### config.mk
export PLATFORM = ihp-sg13g2
export DESIGN_NAME = pwm_deadtime_flat
export DESIGN_NICKNAME = d
export VERILOG_FILES = /design/src/rtl/pwm_deadtime_pkg.sv /design/src/rtl/pwm_deadtime_if.sv /design/src/rtl/pwm_deadtime_chnl.sv /design/src/rtl/pwm_deadtime.sv /design/src/flat_wrapper.sv
export SDC_FILE = /design/constraint.sdc
export NUM_CORES = 1
export LEC_CHECK = 0
export BUFFER_PORTS_ARGS = -buffer_cell sg13g2_buf_4
export CORE_MARGIN = 20
export CORE_UTILIZATION = 35
export DETAILED_ROUTE_END_ITERATION = 8
export PLACE_DENSITY_LB_ADDON = 0.3
export SLEW_MARGIN = 25
export SYNTH_ARGS = -nofsm -noshare
export SYNTH_HDL_FRONTEND = slang
export SYNTH_SLANG_ARGS = --single-unit
### constraint.sdc
create_clock -name clk_i -period 3.31 [get_ports clk_i]
set_input_delay 0.331 -clock clk_i [delete_from_list [all_inputs] [get_ports clk_i]]
set_output_delay 0.331 -clock clk_i [all_outputs]
set_load 0.02 [all_outputs]
### src/rtl/pwm_deadtime_pkg.sv
// Shared types for the dead-time generator: per-channel state enum and encodings.
package pwm_deadtime_pkg;

  localparam int unsigned CHNL_NUM_DEF = 4;
  localparam int unsigned DT_WIDTH_DEF = 8;
  localparam int unsigned ST_WIDTH     = 3;

  localparam logic [ST_WIDTH-1:0] ST_OFF_C     = 3'd0;
  localparam logic [ST_WIDTH-1:0] ST_LOW_ON_C  = 3'd1;
  localparam logic [ST_WIDTH-1:0] ST_DEAD_H_C  = 3'd2;
  localparam logic [ST_WIDTH-1:0] ST_HIGH_ON_C = 3'd3;
  localparam logic [ST_WIDTH-1:0] ST_DEAD_L_C  = 3'd4;

  typedef enum logic [ST_WIDTH-1:0] {
    ST_OFF     = ST_OFF_C,
    ST_LOW_ON  = ST_LOW_ON_C,
    ST_DEAD_H  = ST_DEAD_H_C,
    ST_HIGH_ON = ST_HIGH_ON_C,
    ST_DEAD_L  = ST_DEAD_L_C
  } chnl_state_e;

endpackage

### src/rtl/pwm_deadtime_if.sv
// Control/gate-drive bundle between the PWM timer side and the dead-time block.
interface pwm_deadtime_if #(
  parameter int unsigned CHNL_NUM = 4,
  parameter int unsigned DT_WIDTH = 8
);
  logic                en_i;
  logic                brk_i;
  logic [DT_WIDTH-1:0] dt_i;
  logic [CHNL_NUM-1:0] pwm_i;
  logic [CHNL_NUM-1:0] pwm_h_o;
  logic [CHNL_NUM-1:0] pwm_l_o;
  logic                brk_o;

  modport master (output en_i, brk_i, dt_i, pwm_i, input pwm_h_o, pwm_l_o, brk_o);
  modport slave  (input en_i, brk_i, dt_i, pwm_i, output pwm_h_o, pwm_l_o, brk_o);
endinterface

### src/rtl/pwm_deadtime_chnl.sv
// One half-bridge channel: Moore FSM inserting dt_i dead cycles between high- and low-side drive.
module pwm_deadtime_chnl
  import pwm_deadtime_pkg::*;
#(
  parameter int unsigned DT_WIDTH = DT_WIDTH_DEF
) (
  input  logic                clk_i,
  input  logic                rst_i,
  input  logic                en_i,
  input  logic                brk_i,
  input  logic                hold_i,
  input  logic [DT_WIDTH-1:0] dt_i,
  input  logic                pwm_i,
  output logic                pwm_h_o,
  output logic                pwm_l_o
);

  chnl_state_e         state_q, state_d;
  logic [DT_WIDTH-1:0] cnt_q, cnt_d;
  logic                h_q, l_q;
  logic                dt_zero;
  logic [DT_WIDTH-1:0] cnt_load;

  assign dt_zero  = (dt_i == '0);
  assign cnt_load = dt_zero ? '0 : dt_i - DT_WIDTH'(1);

  // Next state; dt_i is only consumed on entry to a dead state
  always_comb begin
    state_d = state_q;
    cnt_d   = cnt_q;
    if (brk_i || !en_i || hold_i) begin
      state_d = ST_OFF;
      cnt_d   = '0;
    end else begin
      unique case (state_q)
        ST_OFF: begin
          cnt_d = cnt_load;
          if (pwm_i) state_d = dt_zero ? ST_HIGH_ON : ST_DEAD_H;
          else       state_d = dt_zero ? ST_LOW_ON  : ST_DEAD_L;
        end
        ST_LOW_ON: if (pwm_i) begin
          cnt_d   = cnt_load;
          state_d = dt_zero ? ST_HIGH_ON : ST_DEAD_H;
        end
        ST_HIGH_ON: if (!pwm_i) begin
          cnt_d   = cnt_load;
          state_d = dt_zero ? ST_LOW_ON : ST_DEAD_L;
        end
        ST_DEAD_H: begin
          if (!pwm_i)            state_d = ST_LOW_ON;
          else if (cnt_q == '0)  state_d = ST_HIGH_ON;
          else                   cnt_d   = cnt_q - DT_WIDTH'(1);
        end
        ST_DEAD_L: begin
          if (pwm_i)             state_d = ST_HIGH_ON;
          else if (cnt_q == '0)  state_d = ST_LOW_ON;
          else                   cnt_d   = cnt_q - DT_WIDTH'(1);
        end
        default: begin
          state_d = ST_OFF;
          cnt_d   = '0;
        end
      endcase
    end
  end

  // Gate flops mirror the state register, so h and l can never coincide
  always_ff @(posedge clk_i or posedge rst_i) begin
    if (rst_i) begin
      state_q <= ST_OFF;
      cnt_q   <= '0;
      h_q     <= 1'b0;
      l_q     <= 1'b0;
    end else begin
      state_q <= state_d;
      cnt_q   <= cnt_d;
      h_q     <= (state_d == ST_HIGH_ON);
      l_q     <= (state_d == ST_LOW_ON);
    end
  end

  assign pwm_h_o = h_q;
  assign pwm_l_o = l_q;

endmodule

### src/rtl/pwm_deadtime.sv
// Multi-channel dead-time inserter with a shared sticky break flag.
module pwm_deadtime
  import pwm_deadtime_pkg::*;
#(
  parameter int unsigned CHNL_NUM = CHNL_NUM_DEF,
  parameter int unsigned DT_WIDTH = DT_WIDTH_DEF
) (
  input  logic           clk_i,
  input  logic           rst_i,
  pwm_deadtime_if.slave  bus
);

  logic                brk_q, brk_d;
  logic [CHNL_NUM-1:0] pwm_h, pwm_l;

  // Break stays latched until an edge sees both en_i and brk_i low
  always_comb brk_d = bus.brk_i | (brk_q & bus.en_i);

  always_ff @(posedge clk_i or posedge rst_i) begin
    if (rst_i) brk_q <= 1'b0;
    else       brk_q <= brk_d;
  end

  for (genvar i = 0; i < CHNL_NUM; i++) begin : g_chnl
    pwm_deadtime_chnl #(.DT_WIDTH(DT_WIDTH)) u_chnl (
      .clk_i   (clk_i),
      .rst_i   (rst_i),
      .en_i    (bus.en_i),
      .brk_i   (bus.brk_i),
      .hold_i  (brk_q),
      .dt_i    (bus.dt_i),
      .pwm_i   (bus.pwm_i[i]),
      .pwm_h_o (pwm_h[i]),
      .pwm_l_o (pwm_l[i])
    );
  end

  assign bus.pwm_h_o = pwm_h;
  assign bus.pwm_l_o = pwm_l;
  assign bus.brk_o   = brk_q;

endmodule

### src/flat_wrapper.sv
// flat-port wrapper written by rule: the top's interface ports become plain ports
module pwm_deadtime_flat import pwm_deadtime_pkg::*;
#(
  parameter int unsigned CHNL_NUM = CHNL_NUM_DEF,
  parameter int unsigned DT_WIDTH = DT_WIDTH_DEF
)
  (clk_i, rst_i, bus_en_i, bus_brk_i, bus_dt_i, bus_pwm_i, bus_pwm_h_o, bus_pwm_l_o, bus_brk_o);
  pwm_deadtime_if #(.CHNL_NUM(CHNL_NUM), .DT_WIDTH(DT_WIDTH)) bus_i ();
  input  logic clk_i;
  input  logic rst_i;
  input wire logic [$bits(bus_i.en_i)-1:0] bus_en_i;
  input wire logic [$bits(bus_i.brk_i)-1:0] bus_brk_i;
  input wire logic [$bits(bus_i.dt_i)-1:0] bus_dt_i;
  input wire logic [$bits(bus_i.pwm_i)-1:0] bus_pwm_i;
  output wire logic [$bits(bus_i.pwm_h_o)-1:0] bus_pwm_h_o;
  output wire logic [$bits(bus_i.pwm_l_o)-1:0] bus_pwm_l_o;
  output wire logic [$bits(bus_i.brk_o)-1:0] bus_brk_o;
  assign bus_i.en_i = bus_en_i;
  assign bus_i.brk_i = bus_brk_i;
  assign bus_i.dt_i = bus_dt_i;
  assign bus_i.pwm_i = bus_pwm_i;
  assign bus_pwm_h_o = bus_i.pwm_h_o;
  assign bus_pwm_l_o = bus_i.pwm_l_o;
  assign bus_brk_o = bus_i.brk_o;
  pwm_deadtime #(.CHNL_NUM(CHNL_NUM), .DT_WIDTH(DT_WIDTH)) u_core (.clk_i(clk_i), .rst_i(rst_i), .bus(bus_i));
endmodule
# Word-level counts from Yosys, hierarchy flattened
# Cells that the tools add are included.
word_totals:
  wordCells: 147
  ff_bits: 53
  output_inout_bits: 9
  in_bits: 16
classes:
  eq_ne: 40
  bitwise_logic: 2
  n_reduce_logical: 16
  add_sub_neg: 5
  muxes: 67
op_table:
  columns: ["cell", "n"]
  rows:
  - ["$mux W8", 25]
  - ["$pmux W8 S5", 4]
  - ["$mux W3", 33]
  - ["$pmux W3 S5", 4]
  - ["$logic_not A8 Y1", 5]
  - ["$sub A8 B1 Y8 const B", 5]
  - ["$eq A3 B2 Y1 const B", 12]
  - ["$ne A3 B2 Y1 const B", 12]
  - ["$eq A3 B1 Y1 const B", 8]
  - ["$reduce_and A4 Y1", 4]
  - ["$eq A3 B3 Y1 const B", 4]
  - ["$logic_not A3 Y1", 4]
  - ["$ne A3 B3 Y1 const B", 4]
  - ["$logic_or A1 B1 Y1", 2]
  - ["$and A1 B1 Y1", 1]
  - ["$logic_not A1 Y1", 1]
  - ["$mux W1", 1]
  - ["$or A1 B1 Y1", 1]

# Longest topological paths before layout
# Gate-level depths: netlist (run 1).
depth:
  word_depth: 6
  ltp_mapped: 9
  mapped_depth_nobuf: 6

# Hierarchy
# From an unflattened synthesis (run 1), not the netlist that was laid out.
unflattened:
  cells_unflattened: 491
  hier_area_um2: 6931.9
by_module_without_submodules:
  columns: ["module", "area_per_inst_um2", "n_inst", "seq_area_each_um2", "cells_each"]
  rows:
  - ["pwm_deadtime_chnl", 1716.2, 4, 636.9, 122]
  - ["pwm_deadtime", 67.1, 1, 49.0, 3]

# Worst setup path before layout (run 1)
# Ideal clock, no wire load.
synth_path:
  path_type: "input to register"
  from: "in bus_dt_i[0]"
  to: "reg u_core.g_chnl[3].u_chnl.cnt_q[5]"
  arrival_time_ns: 1.179
  setup_ns: 0.126
  path_buffers: 2
  required_time_ns: 3.184
  path_slack_ns: 2.005
  path_stages: 8
  path_cell_list: "buf_2 > or4_1 > buf_2 > nor4_1 > nand2b_1 > a22oi_1 > or2_1 > a21oi_1"
synth_between:
  elab_chain_len: 5
  word_cells_on_any_way: 7
  classes_between: "add/sub: 1; mux: 5; reduce/logical: 1"
synth_lines:
  columns: ["element", "line_no", "text"]
  rows:
  - ["start, declared", "flat_wrapper.sv:13", "input wire logic [$bits(bus_i.dt_i)-1:0] bus_dt_i;"]
  - ["$sub A8 B1 Y8 or $logic_not A8 Y1 (tied branches)", "pwm_deadtime_chnl.sv:25, pwm_deadtime_chnl.sv:24", null]
  - ["$mux W8 *", "pwm_deadtime_chnl.sv:25", "assign cnt_load = dt_zero ? '0 : dt_i - DT_WIDTH'(1);"]
  - ["$mux W8 (on tied branches)", "pwm_deadtime_chnl.sv:45, pwm_deadtime_chnl.sv:41", null]
  - ["$pmux W8 S5 *", "pwm_deadtime_chnl.sv:35", "unique case (state_q)"]
  - ["$mux W8 *", "pwm_deadtime_chnl.sv:31", "if (brk_i || !en_i || hold_i) begin"]
  - ["end signal, assigned", "pwm_deadtime_chnl.sv:76", "cnt_q <= cnt_d;"]
  - ["end, declared", "pwm_deadtime_chnl.sv:19", "logic [DT_WIDTH-1:0] cnt_q, cnt_d;"]
# Every way passes the cells marked *; elsewhere a longest branch is shown, timed or not. The select of a mux whose other input is x is not followed.
# A chain may end at the register's enable or synchronous reset.

# Worst setup path after layout (run 1)
layout_path:
  from: "reg u_core.g_chnl[3].u_chnl.cnt_q[0]"
  to: "reg u_core.g_chnl[3].u_chnl.cnt_q[2]"
layout_between:
  elab_chain_len: 5
  word_cells_on_any_way: 7
  classes_between: "add/sub: 1; mux: 5; reduce/logical: 1"
layout_lines:
  columns: ["element", "line_no"]
  rows:
  - ["$sub A8 B1 Y8 or $logic_not A8 Y1 (tied branches)", null]
  - ["$mux W8 *", "pwm_deadtime_chnl.sv:51, pwm_deadtime_chnl.sv:56"]
  - ["$mux W8 (on tied branches)", "pwm_deadtime_chnl.sv:55, pwm_deadtime_chnl.sv:50"]
  - ["$pmux W8 S5 *", "pwm_deadtime_chnl.sv:35"]
  - ["$mux W8 *", "pwm_deadtime_chnl.sv:31"]
# Marked as above.

==> reports/metrics.cfg, run 1 <==
[yosys]
syn_area_sq_um = 6550
syn_inst = 473
yosysSeqAreaShare_pct = 39.6
synth_cell_type_count = 34
synth_warnings = 1
syn_nets = 489
synth.largest_area_cell = dfrbpq_1
synth_top_area_share_pct = 39.6
synth.area.top_cells = dfrbpq_1, a21oi_1, o21ai_1
avgSynthCellArea_sq_um = 13.8
ys_ff_latch = 53
ys.flop_type = dfrbpq_1
synth_top_cells_by_count = a21oi_1, dfrbpq_1, o21ai_1, nor2_1, inv_1

[sta]
max_slew_margin_pct = 85.8
fmax_mhz = 611
tns_ps = 0
finalMaxSlewViolations = 0
finalCritPeriodShare_pct = 49.5
fin_crit_ps = 1640
rsz0062_at_grt = false
tightest_slew_ps = 356
drv_fanout = 0
finalClockSkew_ps = 6.71
hold_viol_final = 0
final-setup-viol-count = 0
postLayoutSetupSlackWorst_ps = 1670

[floorplan]
die_area_sq_um = 31300
die-height_um = 177
boundaryPins = 25
die_x_um = 177
initial_utilization_pct = 36.3
nWellTaps = 0
core_sq_um = 18000
rows = 35

[run_status]
status = complete, no violations

[power]
cellPowerDensity_nw_per_um2 = 189
p_int_uw = 1040
p_clk_share_pct = 19.1
leakagePower_uw = 0.721
p_switching_uw = 247
p_comb_share_pct = 12.0
ir_worst_vdd_v = 0.00244
pwr-share-seq_pct = 68.8
netSwitchingFraction_pct = 19.1

[critical_path]
cp_max_fo = 7
crit_type = register to register
r2r_start = u_core.g_chnl[3].u_chnl.cnt_q[0]$_DFFE_PP0P_
slowest_stage = o21ai_1
required_ps = 3410
critPathBufInv = 2
cp.arrival_ps = 1740
critPathTopFamily = simple AND/OR/NAND/NOR gates
startpoint_type = register
ff2ff_setup_slack_ps = 1670
path_cells = or4_1, nor3_2, nand2_1, o21ai_1, buf_1, buf_1, a21oi_1, a221oi_1
critPathMostFrequentCell = buf_1
crit_path_max_incr_delay_ps = 270
end_kind = register
crit_path_start = u_core.g_chnl[3].u_chnl.cnt_q[0]$_DFFE_PP0P_

[place]
dpl.hpwl_um = 9290
pre_cts_ws_ps = 1640
io_buffers = 24
globalplace.congestion = 0.501

[global_route]
antenna_found_initial = 0
grt_max_degree = 9
grt_pass1_wl_um = 19900
grtUsagemetal4_pct = 0.102
grt_use_metal2_pct = 13.3
grtUsageTotal_pct = 5.51
busiest_layer = Metal2
grt_pass1_vias = 3248
overflow = 0
use_metal3_pct = 9.09

[cts]
cts_buffers = 9
cts_hold_buf = 0
clockBufferDepth = 2
post-cts-setup-buffers = 0
htree_num_levels = 3
clk_pin_slew_ps = 50
cts_resized = 0
clk_latency_ps = 240
tritoncts = built
cts-root-buf = buf_4
cts_sinks = 53

[finish]
nets = 511
drive_gt1_share_pct = 8.27
syn_to_final_growth_pct = 4.40
n_fill_cell = 1189
utilization_pct = 37.9
antenna_cells = 0

[detailed_routing]
wire_per_inst_um = 25.1
route.detailed.drc = 0
route.vias.total = 3333
wirelength_um = 12400
drt_iter0_drc = 169
final_antenna_net_count = 0
vias_per_cell = 6.72
dr.pass1.iters = 4

[job]
timing.max_cap.violations = 0

[hold_path]
min_path_type = primary input to register
hp-start = bus_pwm_i[1]

power groups by stage:
stage / clock network (uW) / registers [uW] / logic, uW
final: 247 / 888 / 155
after global routing: 277 / 888 / 173
after CTS: 257 / 888 / 155
after detailed placement: 0 / 901 / 154
after global placement: 0 / 901 / 152
after floorplan: 0 / 898 / 119
through the flow:
step	area [sq um]	total power, uW	hold WS, ps	cells
CTS	6840	1300	204	496
global placement	6690	1050	282	484
global route	6840	1340	200	496
detailed placement	6690	1060	269	484
floorplan	6550	1020	277	473
finish	6840	1290	221	496
cell type report:
type                       instances  area, sq um  share of cell area [%]
clock inverter                     3         16.3                   0.239
sequential                        53         2600                    38.0
multi-input combinational        346         3350                    49.0
clock buffer                       9          131                    1.91
timing repair buffer              57          588                    8.60
inverter                          28          154                    2.26
cells by family after synthesis:
family	after synthesis	share of synthesized area [%]
and+or+nand+nor	182	24.9
AOI/OAI and AO/OA	148	22.5
buffers and inverters	74	9.17
DFF	53	39.6
xor gates and xnor gates	13	2.88
muxes	3	0.831
registers in the layout, indices dropped and copies added, names as in the netlist:
signal / cells
u_core.bus.brk_o: 1
u_core.g_chnl.u_chnl.pwm_h_o: 4
u_core.g_chnl.u_chnl.state_q: 12
u_core.g_chnl.u_chnl.cnt_q: 32
u_core.g_chnl.u_chnl.pwm_l_o: 4
cells in the final DEF (no fill, tap or decap), types with 7 or more instances in the layout:
master,netlist,routed
a21o_1,14,14
a21oi_1,53,53
a221oi_1,8,8
a22oi_1,22,22
and2_1,9,9
buf_1,20,33
buf_4,4,33
dfrbpq_1,53,53
inv_1,27,30
nand2_1,25,25
nand2b_1,22,22
nand3_1,7,7
nor2_1,46,46
nor2b_1,9,9
nor3_1,26,26
nor4_1,11,11
o21ai_1,51,51
or2_1,9,9
xnor2_1,11,11
per-layer routing:
metal   share of wire, %  routed length (um)
Metal2                50                6250
Metal3                46                5730
Metal4               3.5                 438
Metal5              0.14                  17
worst paths after layout:
kind,endpoint,cells after the start
max,u_core.g_chnl[3].u_chnl.cnt_q[2]$_DFFE_PP0P_,8
min,u_core.g_chnl[1].u_chnl.pwm_l_o$_DFF_PP0_,2
max reg2reg,u_core.g_chnl[3].u_chnl.cnt_q[2]$_DFFE_PP0P_,8
min reg2reg,u_core.g_chnl[2].u_chnl.state_q[0]$_DFF_PP0_,1
max in group asynchronous,u_core.g_chnl[3].u_chnl.state_q[2]$_DFF_PP0_,5
min in group asynchronous,u_core.g_chnl[2].u_chnl.cnt_q[0]$_DFFE_PP0P_,2
Note: power is estimated with default switching activity, not from simulation.
==> run 2, diff against run 1 <==
--- a/config.mk
+++ b/config.mk
@@ -5,6 +5,7 @@
 export SDC_FILE = /design/constraint.sdc
 export NUM_CORES = 1
 export LEC_CHECK = 0
+export ABC_AREA = 1
 export BUFFER_PORTS_ARGS = -buffer_cell sg13g2_buf_4
 export CORE_MARGIN = 20
 export CORE_UTILIZATION = 35
==> constraint.sdc (replaced) <==
create_clock -name clk_i -period 1.54 [get_ports clk_i]
set_input_delay 0.154 -clock clk_i [delete_from_list [all_inputs] [get_ports clk_i]]
set_output_delay 0.154 -clock clk_i [all_outputs]
set_load 0.02 [all_outputs]
==> run 2 against run 1 <==
Effect of this change:
- sequential cell count unchanged
- routed wire length is 8.6% lower
- total power increased by 110%
- combinational power up 90%
- non-clock buffer count increased by 6
- hold slack got worse by 180 ps
- area after synthesis down 6.0%
- die area down 4.7%
- via count is 1.8% lower
- clock skew down 1.5 ps
- critical endpoint is now u_core.g_chnl[1].u_chnl.cnt_q[2]$_DFFE_PP0P_
==> reports/metrics.cfg, run 2 <==
[job]
timing.max_cap.violations = 0

[sta]
whs_ps = 46.0
tightest_slew_ps = 357
fmax_mhz = 720
finalMaxSlewViolations = 0
finalClockSkew_ps = 5.22
max_slew_margin_pct = 85.8
finalCritPeriodShare_pct = 90.2
hold_viol_final = 0
rsz0062_at_grt = false
tns_ps = 0
fin_crit_ps = 1390
drv_fanout = 0
final-setup-viol-count = 0
postLayoutSetupSlackWorst_ps = 151

[yosys]
syn_inst = 486
ys_ff_latch = 53
synth.most_common_cell = nand2_1
ys.flop_type = dfrbpq_1
synth.area.top_cells = dfrbpq_1, nand2_1, nand3_1
synth_cell_type_count = 24
synth_warnings = 1
avgSynthCellArea_sq_um = 12.7
yosysSeqAreaShare_pct = 42.2
syn_area_sq_um = 6150
synth_top_area_share_pct = 42.2
synth_top_cells_by_count = nand2_1, nand3_1, inv_1, o21ai_1, dfrbpq_1
syn_nets = 502
synth.largest_area_cell = dfrbpq_1

[critical_path]
cp.arrival_ps = 1510
end_kind = register
r2r_end = u_core.g_chnl[1].u_chnl.cnt_q[2]$_DFFE_PP0P_
cp-endpoint = u_core.g_chnl[1].u_chnl.cnt_q[2]$_DFFE_PP0P_
required_ps = 1670
ff2ff_setup_slack_ps = 150
crit_type = register to register
startpoint_type = register
crit_path_start = u_core.g_chnl[1].u_chnl.cnt_q[0]$_DFFE_PP0P_
r2r_start = u_core.g_chnl[1].u_chnl.cnt_q[0]$_DFFE_PP0P_
worst-r2r-cell-count = 10
cp_max_fo = 8

[place]
dpl.hpwl_um = 8810
placed_cells = 524
globalplace.congestion = 0.469
io_buffers = 24
pre_cts_ws_ps = 121

[cts]
clockBufferDepth = 2
tritoncts = built
cts_buffers = 9
cts_hold_buf = 0
htree_num_levels = 3
cts_sinks = 53
clk_latency_ps = 250
clk_pin_slew_ps = 50
cts-root-buf = buf_4

[floorplan]
nWellTaps = 0
rows = 34
boundaryPins = 25
die-height_um = 173
die_area_sq_um = 29800
initial_utilization_pct = 36.3
die_x_um = 173
core_sq_um = 17000

[finish]
syn_to_final_growth_pct = 9.82
nets = 554
utilization_pct = 39.8
layout_commonest_cell = nand2_1
top_register = u_core.g_chnl.u_chnl.cnt_q
top_regs = u_core.g_chnl.u_chnl.cnt_q: 32 flops, u_core.g_chnl.u_chnl.state_q: 12 flops
most-common-layout-cells = nand2_1, inv_1, nand3_1, o21ai_1, dfrbpq_1
drive_gt1_share_pct = 10.2
final_cells = 539
largest_reg_flops = 32
antenna_cells = 0

[run_status]
status = complete, no violations

[detailed_routing]
final_antenna_net_count = 0
drt_iter0_drc = 150
route.vias.total = 3272
wirelength_um = 11400
wire_per_inst_um = 21.1
route.detailed.drc = 0
vias_per_cell = 6.07
dr.pass1.iters = 4

[hold_path]
min_path_type = primary input to register
hold_path_depth = 2

[global_route]
grt_pass1_wl_um = 18600
overflow = 0
grt_pass1_vias = 3216
antenna_found_initial = 0
grt_max_degree = 9
grtUsageTotal_pct = 5.44

[power]
ir_worst_vdd_v = 0.00955
leakagePower_uw = 0.655
cellPowerDensity_nw_per_um2 = 403

==> run 2: changes by cell type after synthesis, moves of 16 or more <==
cell,delta
a21oi_1,-35
a22oi_1,-18
buf_2,-17
inv_1,+31
nand2_1,+80
nand2b_1,-16
nand3_1,+52
==> run 2: cell type report <==
| type | count | area (sq um) |
|---|---|---|
| fillers | 1126 | 10200 |
| multi-input cells | 352 | 3050 |
| flip-flops and latches | 53 | 2600 |
| repair buffers | 63 | 639 |
| inverters | 59 | 327 |
| clock buffers | 9 | 131 |
| clock inverters | 3 | 16.3 |
==> run 2: kinds of logic (layout without fill, tap and decap cells) <==
group	count (synthesis)	in the layout	synth area share [%]
AOI/OAI and AO/OA	79	79	11.9
DFF	53	53	42.2
and+or+nand+nor	270	270	36.7
xor gates and xnor gates	3	3	0.708
buffers and inverters	81	134	8.43
==> run 2: worst min-delay path by stage <==
stage,startpoint,endpoint,slack (ps)
after floorplan,bus_pwm_i[0],u_core.g_chnl[0].u_chnl.state_q[2]$_DFF_PP0_,210
after global placement,u_core.g_chnl[0].u_chnl.cnt_q[3]$_DFFE_PP0P_,u_core.g_chnl[0].u_chnl.cnt_q[3]$_DFFE_PP0P_,290
after detailed placement,u_core.g_chnl[2].u_chnl.cnt_q[7]$_DFFE_PP0P_,u_core.g_chnl[2].u_chnl.cnt_q[7]$_DFFE_PP0P_,290
after CTS,bus_pwm_i[0],u_core.g_chnl[0].u_chnl.state_q[2]$_DFF_PP0_,40
after global routing,bus_pwm_i[0],u_core.g_chnl[0].u_chnl.state_q[2]$_DFF_PP0_,20
final,bus_pwm_i[0],u_core.g_chnl[0].u_chnl.state_q[2]$_DFF_PP0_,50
==> run 2: worst max-delay path: stages, from the launching register on <==
cell and delay [ps]:
dfrbpq_1 220, nor2_2 90, nand2_2 90, nor3_2 120, nand2_1 130, nor2_2 100
nand3_1 130, nand2_2 110, nor2_1 150, o21ai_1 70, nand2_1 60
==> run 2: repair_timing <==
item                       4_1_cts  5_1_grt
setup endpoints to repair        0       14
setup buffers                    0        3
resized for setup                0        2
==> run 2: through the flow <==
stage          power [uW]  instance area (sq um)
2_1_floorplan        2130                   6150
3_3_place_gp         2220                   6580
3_5_place_dp         2220                   6580
4_1_cts              2740                   6720
5_1_grt              2830                   6760
6_report             2720                   6760
==> run 2: layer usage <==
layer	GRT usage (%)	part of all wire, %	routed length (um)
Metal5	0	0.044	5
Metal4	0	3.6	413
Metal3	8.80	44	4950
Metal2	13.5	53	6000
==> run 2: power breakdown <==
part / internal [uW] / total (uW) / switching [uW]
registers: 1890 / 1900 / 15.2
logic: 107 / 295 / 188
clock network: 221 / 522 / 300
total: 2220 / 2720 / 503
==> run 3, diff against run 2 <==
--- a/config.mk
+++ b/config.mk
@@ -5,7 +5,6 @@
 export SDC_FILE = /design/constraint.sdc
 export NUM_CORES = 1
 export LEC_CHECK = 0
-export ABC_AREA = 1
 export BUFFER_PORTS_ARGS = -buffer_cell sg13g2_buf_4
 export CORE_MARGIN = 20
 export CORE_UTILIZATION = 35
==> run 3 against run 2 <==
Effect of this change:
- hold slack better by 27 ps
- register-to-register slack better by 50 ps
- combinational power up 16%
- critical endpoint is now u_core.g_chnl[1].u_chnl.cnt_q[0]$_DFFE_PP0P_
- highest routed layer is now Metal4
==> reports/metrics.cfg, run 3 (same netlist as run 1, synthesis figures left out) <==
[cts]
cts_buffers = 9
clk_latency_ps = 240
htree_num_levels = 3
cts_sinks = 53
cts-root-buf = buf_4
cts_resized = 0
tritoncts = built
clockBufferDepth = 2
clk_pin_slew_ps = 50
post-cts-setup-buffers = 0
cts_hold_buf = 0

[sta]
finalCritPeriodShare_pct = 87.1
tns_ps = 0
tightest_slew_ps = 342
hold_viol_final = 0
finalMaxSlewViolations = 0
final-setup-viol-count = 0
finalClockSkew_ps = 4.69
rsz0062_at_grt = false
postLayoutSetupSlackWorst_ps = 199
drv_fanout = 0
fin_crit_ps = 1340
max_slew_margin_pct = 86.4
fmax_mhz = 745

[critical_path]
startpoint_type = register
r2r_start = u_core.g_chnl[1].u_chnl.state_q[1]$_DFF_PP0_
crit_path_max_incr_delay_ps = 270
critPathBufInv = 2
path_cells = nor2b_2, nor2_2, a221oi_1, buf_1, inv_2, o21ai_1, a21oi_1
crit_path_start = u_core.g_chnl[1].u_chnl.state_q[1]$_DFF_PP0_
critPathTopFamily = compound AO/OA/AOI/OAI gates
crit_type = register to register
required_ps = 1660
slowest_stage = dfrbpq_1
end_kind = register
cp_max_fo = 8
cp.arrival_ps = 1460

[hold_path]
min_path_type = primary input to register
hp-start = bus_pwm_i[0]

[finish]
most-common-layout-cells = a21oi_1, dfrbpq_1, o21ai_1, nor2_1, buf_1
top_regs = u_core.g_chnl.u_chnl.cnt_q: 32 flops, u_core.g_chnl.u_chnl.state_q: 12 flops
top_register = u_core.g_chnl.u_chnl.cnt_q
drive_gt1_share_pct = 9.22
syn_to_final_growth_pct = 6.34
largest_reg_flops = 32
nets = 525
antenna_cells = 0

[floorplan]
core_sq_um = 18000
die_x_um = 177
rows = 35
die_area_sq_um = 31300
initial_utilization_pct = 36.3
nWellTaps = 0
boundaryPins = 25
die-height_um = 177

[power]
pwr-share-seq_pct = 68.7
netSwitchingFraction_pct = 19.1
p_switching_uw = 530
p_int_uw = 2250
p_comb_share_pct = 12.3
p_clk_share_pct = 19.1
cellPowerDensity_nw_per_um2 = 399
leakagePower_uw = 0.719
ir_worst_vdd_v = 0.00225

[run_status]
status = complete, no violations

[detailed_routing]
drt_iter0_drc = 208
final_antenna_net_count = 0
metal3_length_um = 5740
dr.pass1.iters = 4
route.vias.total = 3339
dr_wl_metal4_um = 286
vias_per_cell = 6.55
route.detailed.drc = 0
wl_metal2_um = 6190
wirelength_um = 12200
wire_per_inst_um = 24.0

[job]
timing.max_cap.violations = 0

[place]
dpl.hpwl_um = 9260
globalplace.congestion = 0.501
io_buffers = 24
pre_cts_ws_ps = 148

[global_route]
overflow = 0
grt_pass1_wl_um = 19800
grtUsageTotal_pct = 5.45
grt_pass1_vias = 3276
antenna_found_initial = 0
grt_max_degree = 9

## run 3: changes by cell type in the layout (fill, tap and decap cells not counted), moves of 9 or more
cell,before,now
nand3_1,59,7
a22oi_1,4,22
nand2b_1,6,22
or2_1,0,9
a21o_1,3,14
inv_1,61,30
nand2_1,104,25
nor3_1,10,26
nor4_1,0,11
a21oi_1,18,53
## run 3: worst paths after layout
| path | depth (start not counted) | slack (ps) | end |
|---|---|---|---|
| min in group asynchronous | 2 | 310 | u_core.g_chnl[0].u_chnl.state_q[2]$_DFF_PP0_ |
| worst max-delay path | 7 | 200 | u_core.g_chnl[1].u_chnl.cnt_q[0]$_DFFE_PP0P_ |
| worst max register to register | 7 | 200 | u_core.g_chnl[1].u_chnl.cnt_q[0]$_DFFE_PP0P_ |
| worst min-delay path | 2 | 70 | u_core.g_chnl[0].u_chnl.pwm_l_o$_DFF_PP0_ |
| worst min register to register | 2 | 320 | u_core.g_chnl[2].u_chnl.cnt_q[5]$_DFFE_PP0P_ |
| max in group asynchronous | 4 | 900 | u_core.g_chnl[1].u_chnl.state_q[2]$_DFF_PP0_ |
## run 3: power groups by stage
stage / Clock (uW) / Combinational, uW / Sequential, uW
2_1_floorplan: 0 / 256 / 1930
3_3_place_gp: 0 / 335 / 1940
3_5_place_dp: 0 / 336 / 1940
4_1_cts: 556 / 337 / 1910
5_1_grt: 600 / 381 / 1910
6_report: 531 / 341 / 1910
## run 3: metrics by stage
| stage | instance area (sq um) | hold WS, ps | std cells | util, % | total power [uW] |
|---|---|---|---|---|---|
| 2_1_floorplan | 6550 | 251 | 473 | - | 2190 |
| 3_3_place_gp | 6790 | 294 | 494 | 37.6 | 2270 |
| 3_5_place_dp | 6790 | 304 | 494 | 37.6 | 2270 |
| 4_1_cts | 6930 | 54.1 | 506 | 38.5 | 2800 |
| 5_1_grt | 6970 | 39.9 | 510 | 38.6 | 2890 |
| 6_report | 6970 | 73.5 | 510 | 38.6 | 2780 |
## run 3: layout make-up
| class | instances | area [sq um] |
|---|---|---|
| multi-input combinational | 346 | 3350 |
| sequential | 53 | 2600 |
| inverter | 28 | 154 |
| fill | 1162 | 11100 |
| timing repair buffer | 71 | 715 |
| clock inverter | 3 | 16.3 |
| clock buffer | 9 | 131 |
## run 3: layer usage
metal,up-vias,GRT usage (%),share of wire [%]
Metal5,-,0,0
Metal4,0,0,2.3
Metal2,1531,13.0,51
Metal3,61,9.24,47
Metal1,1747,-,-
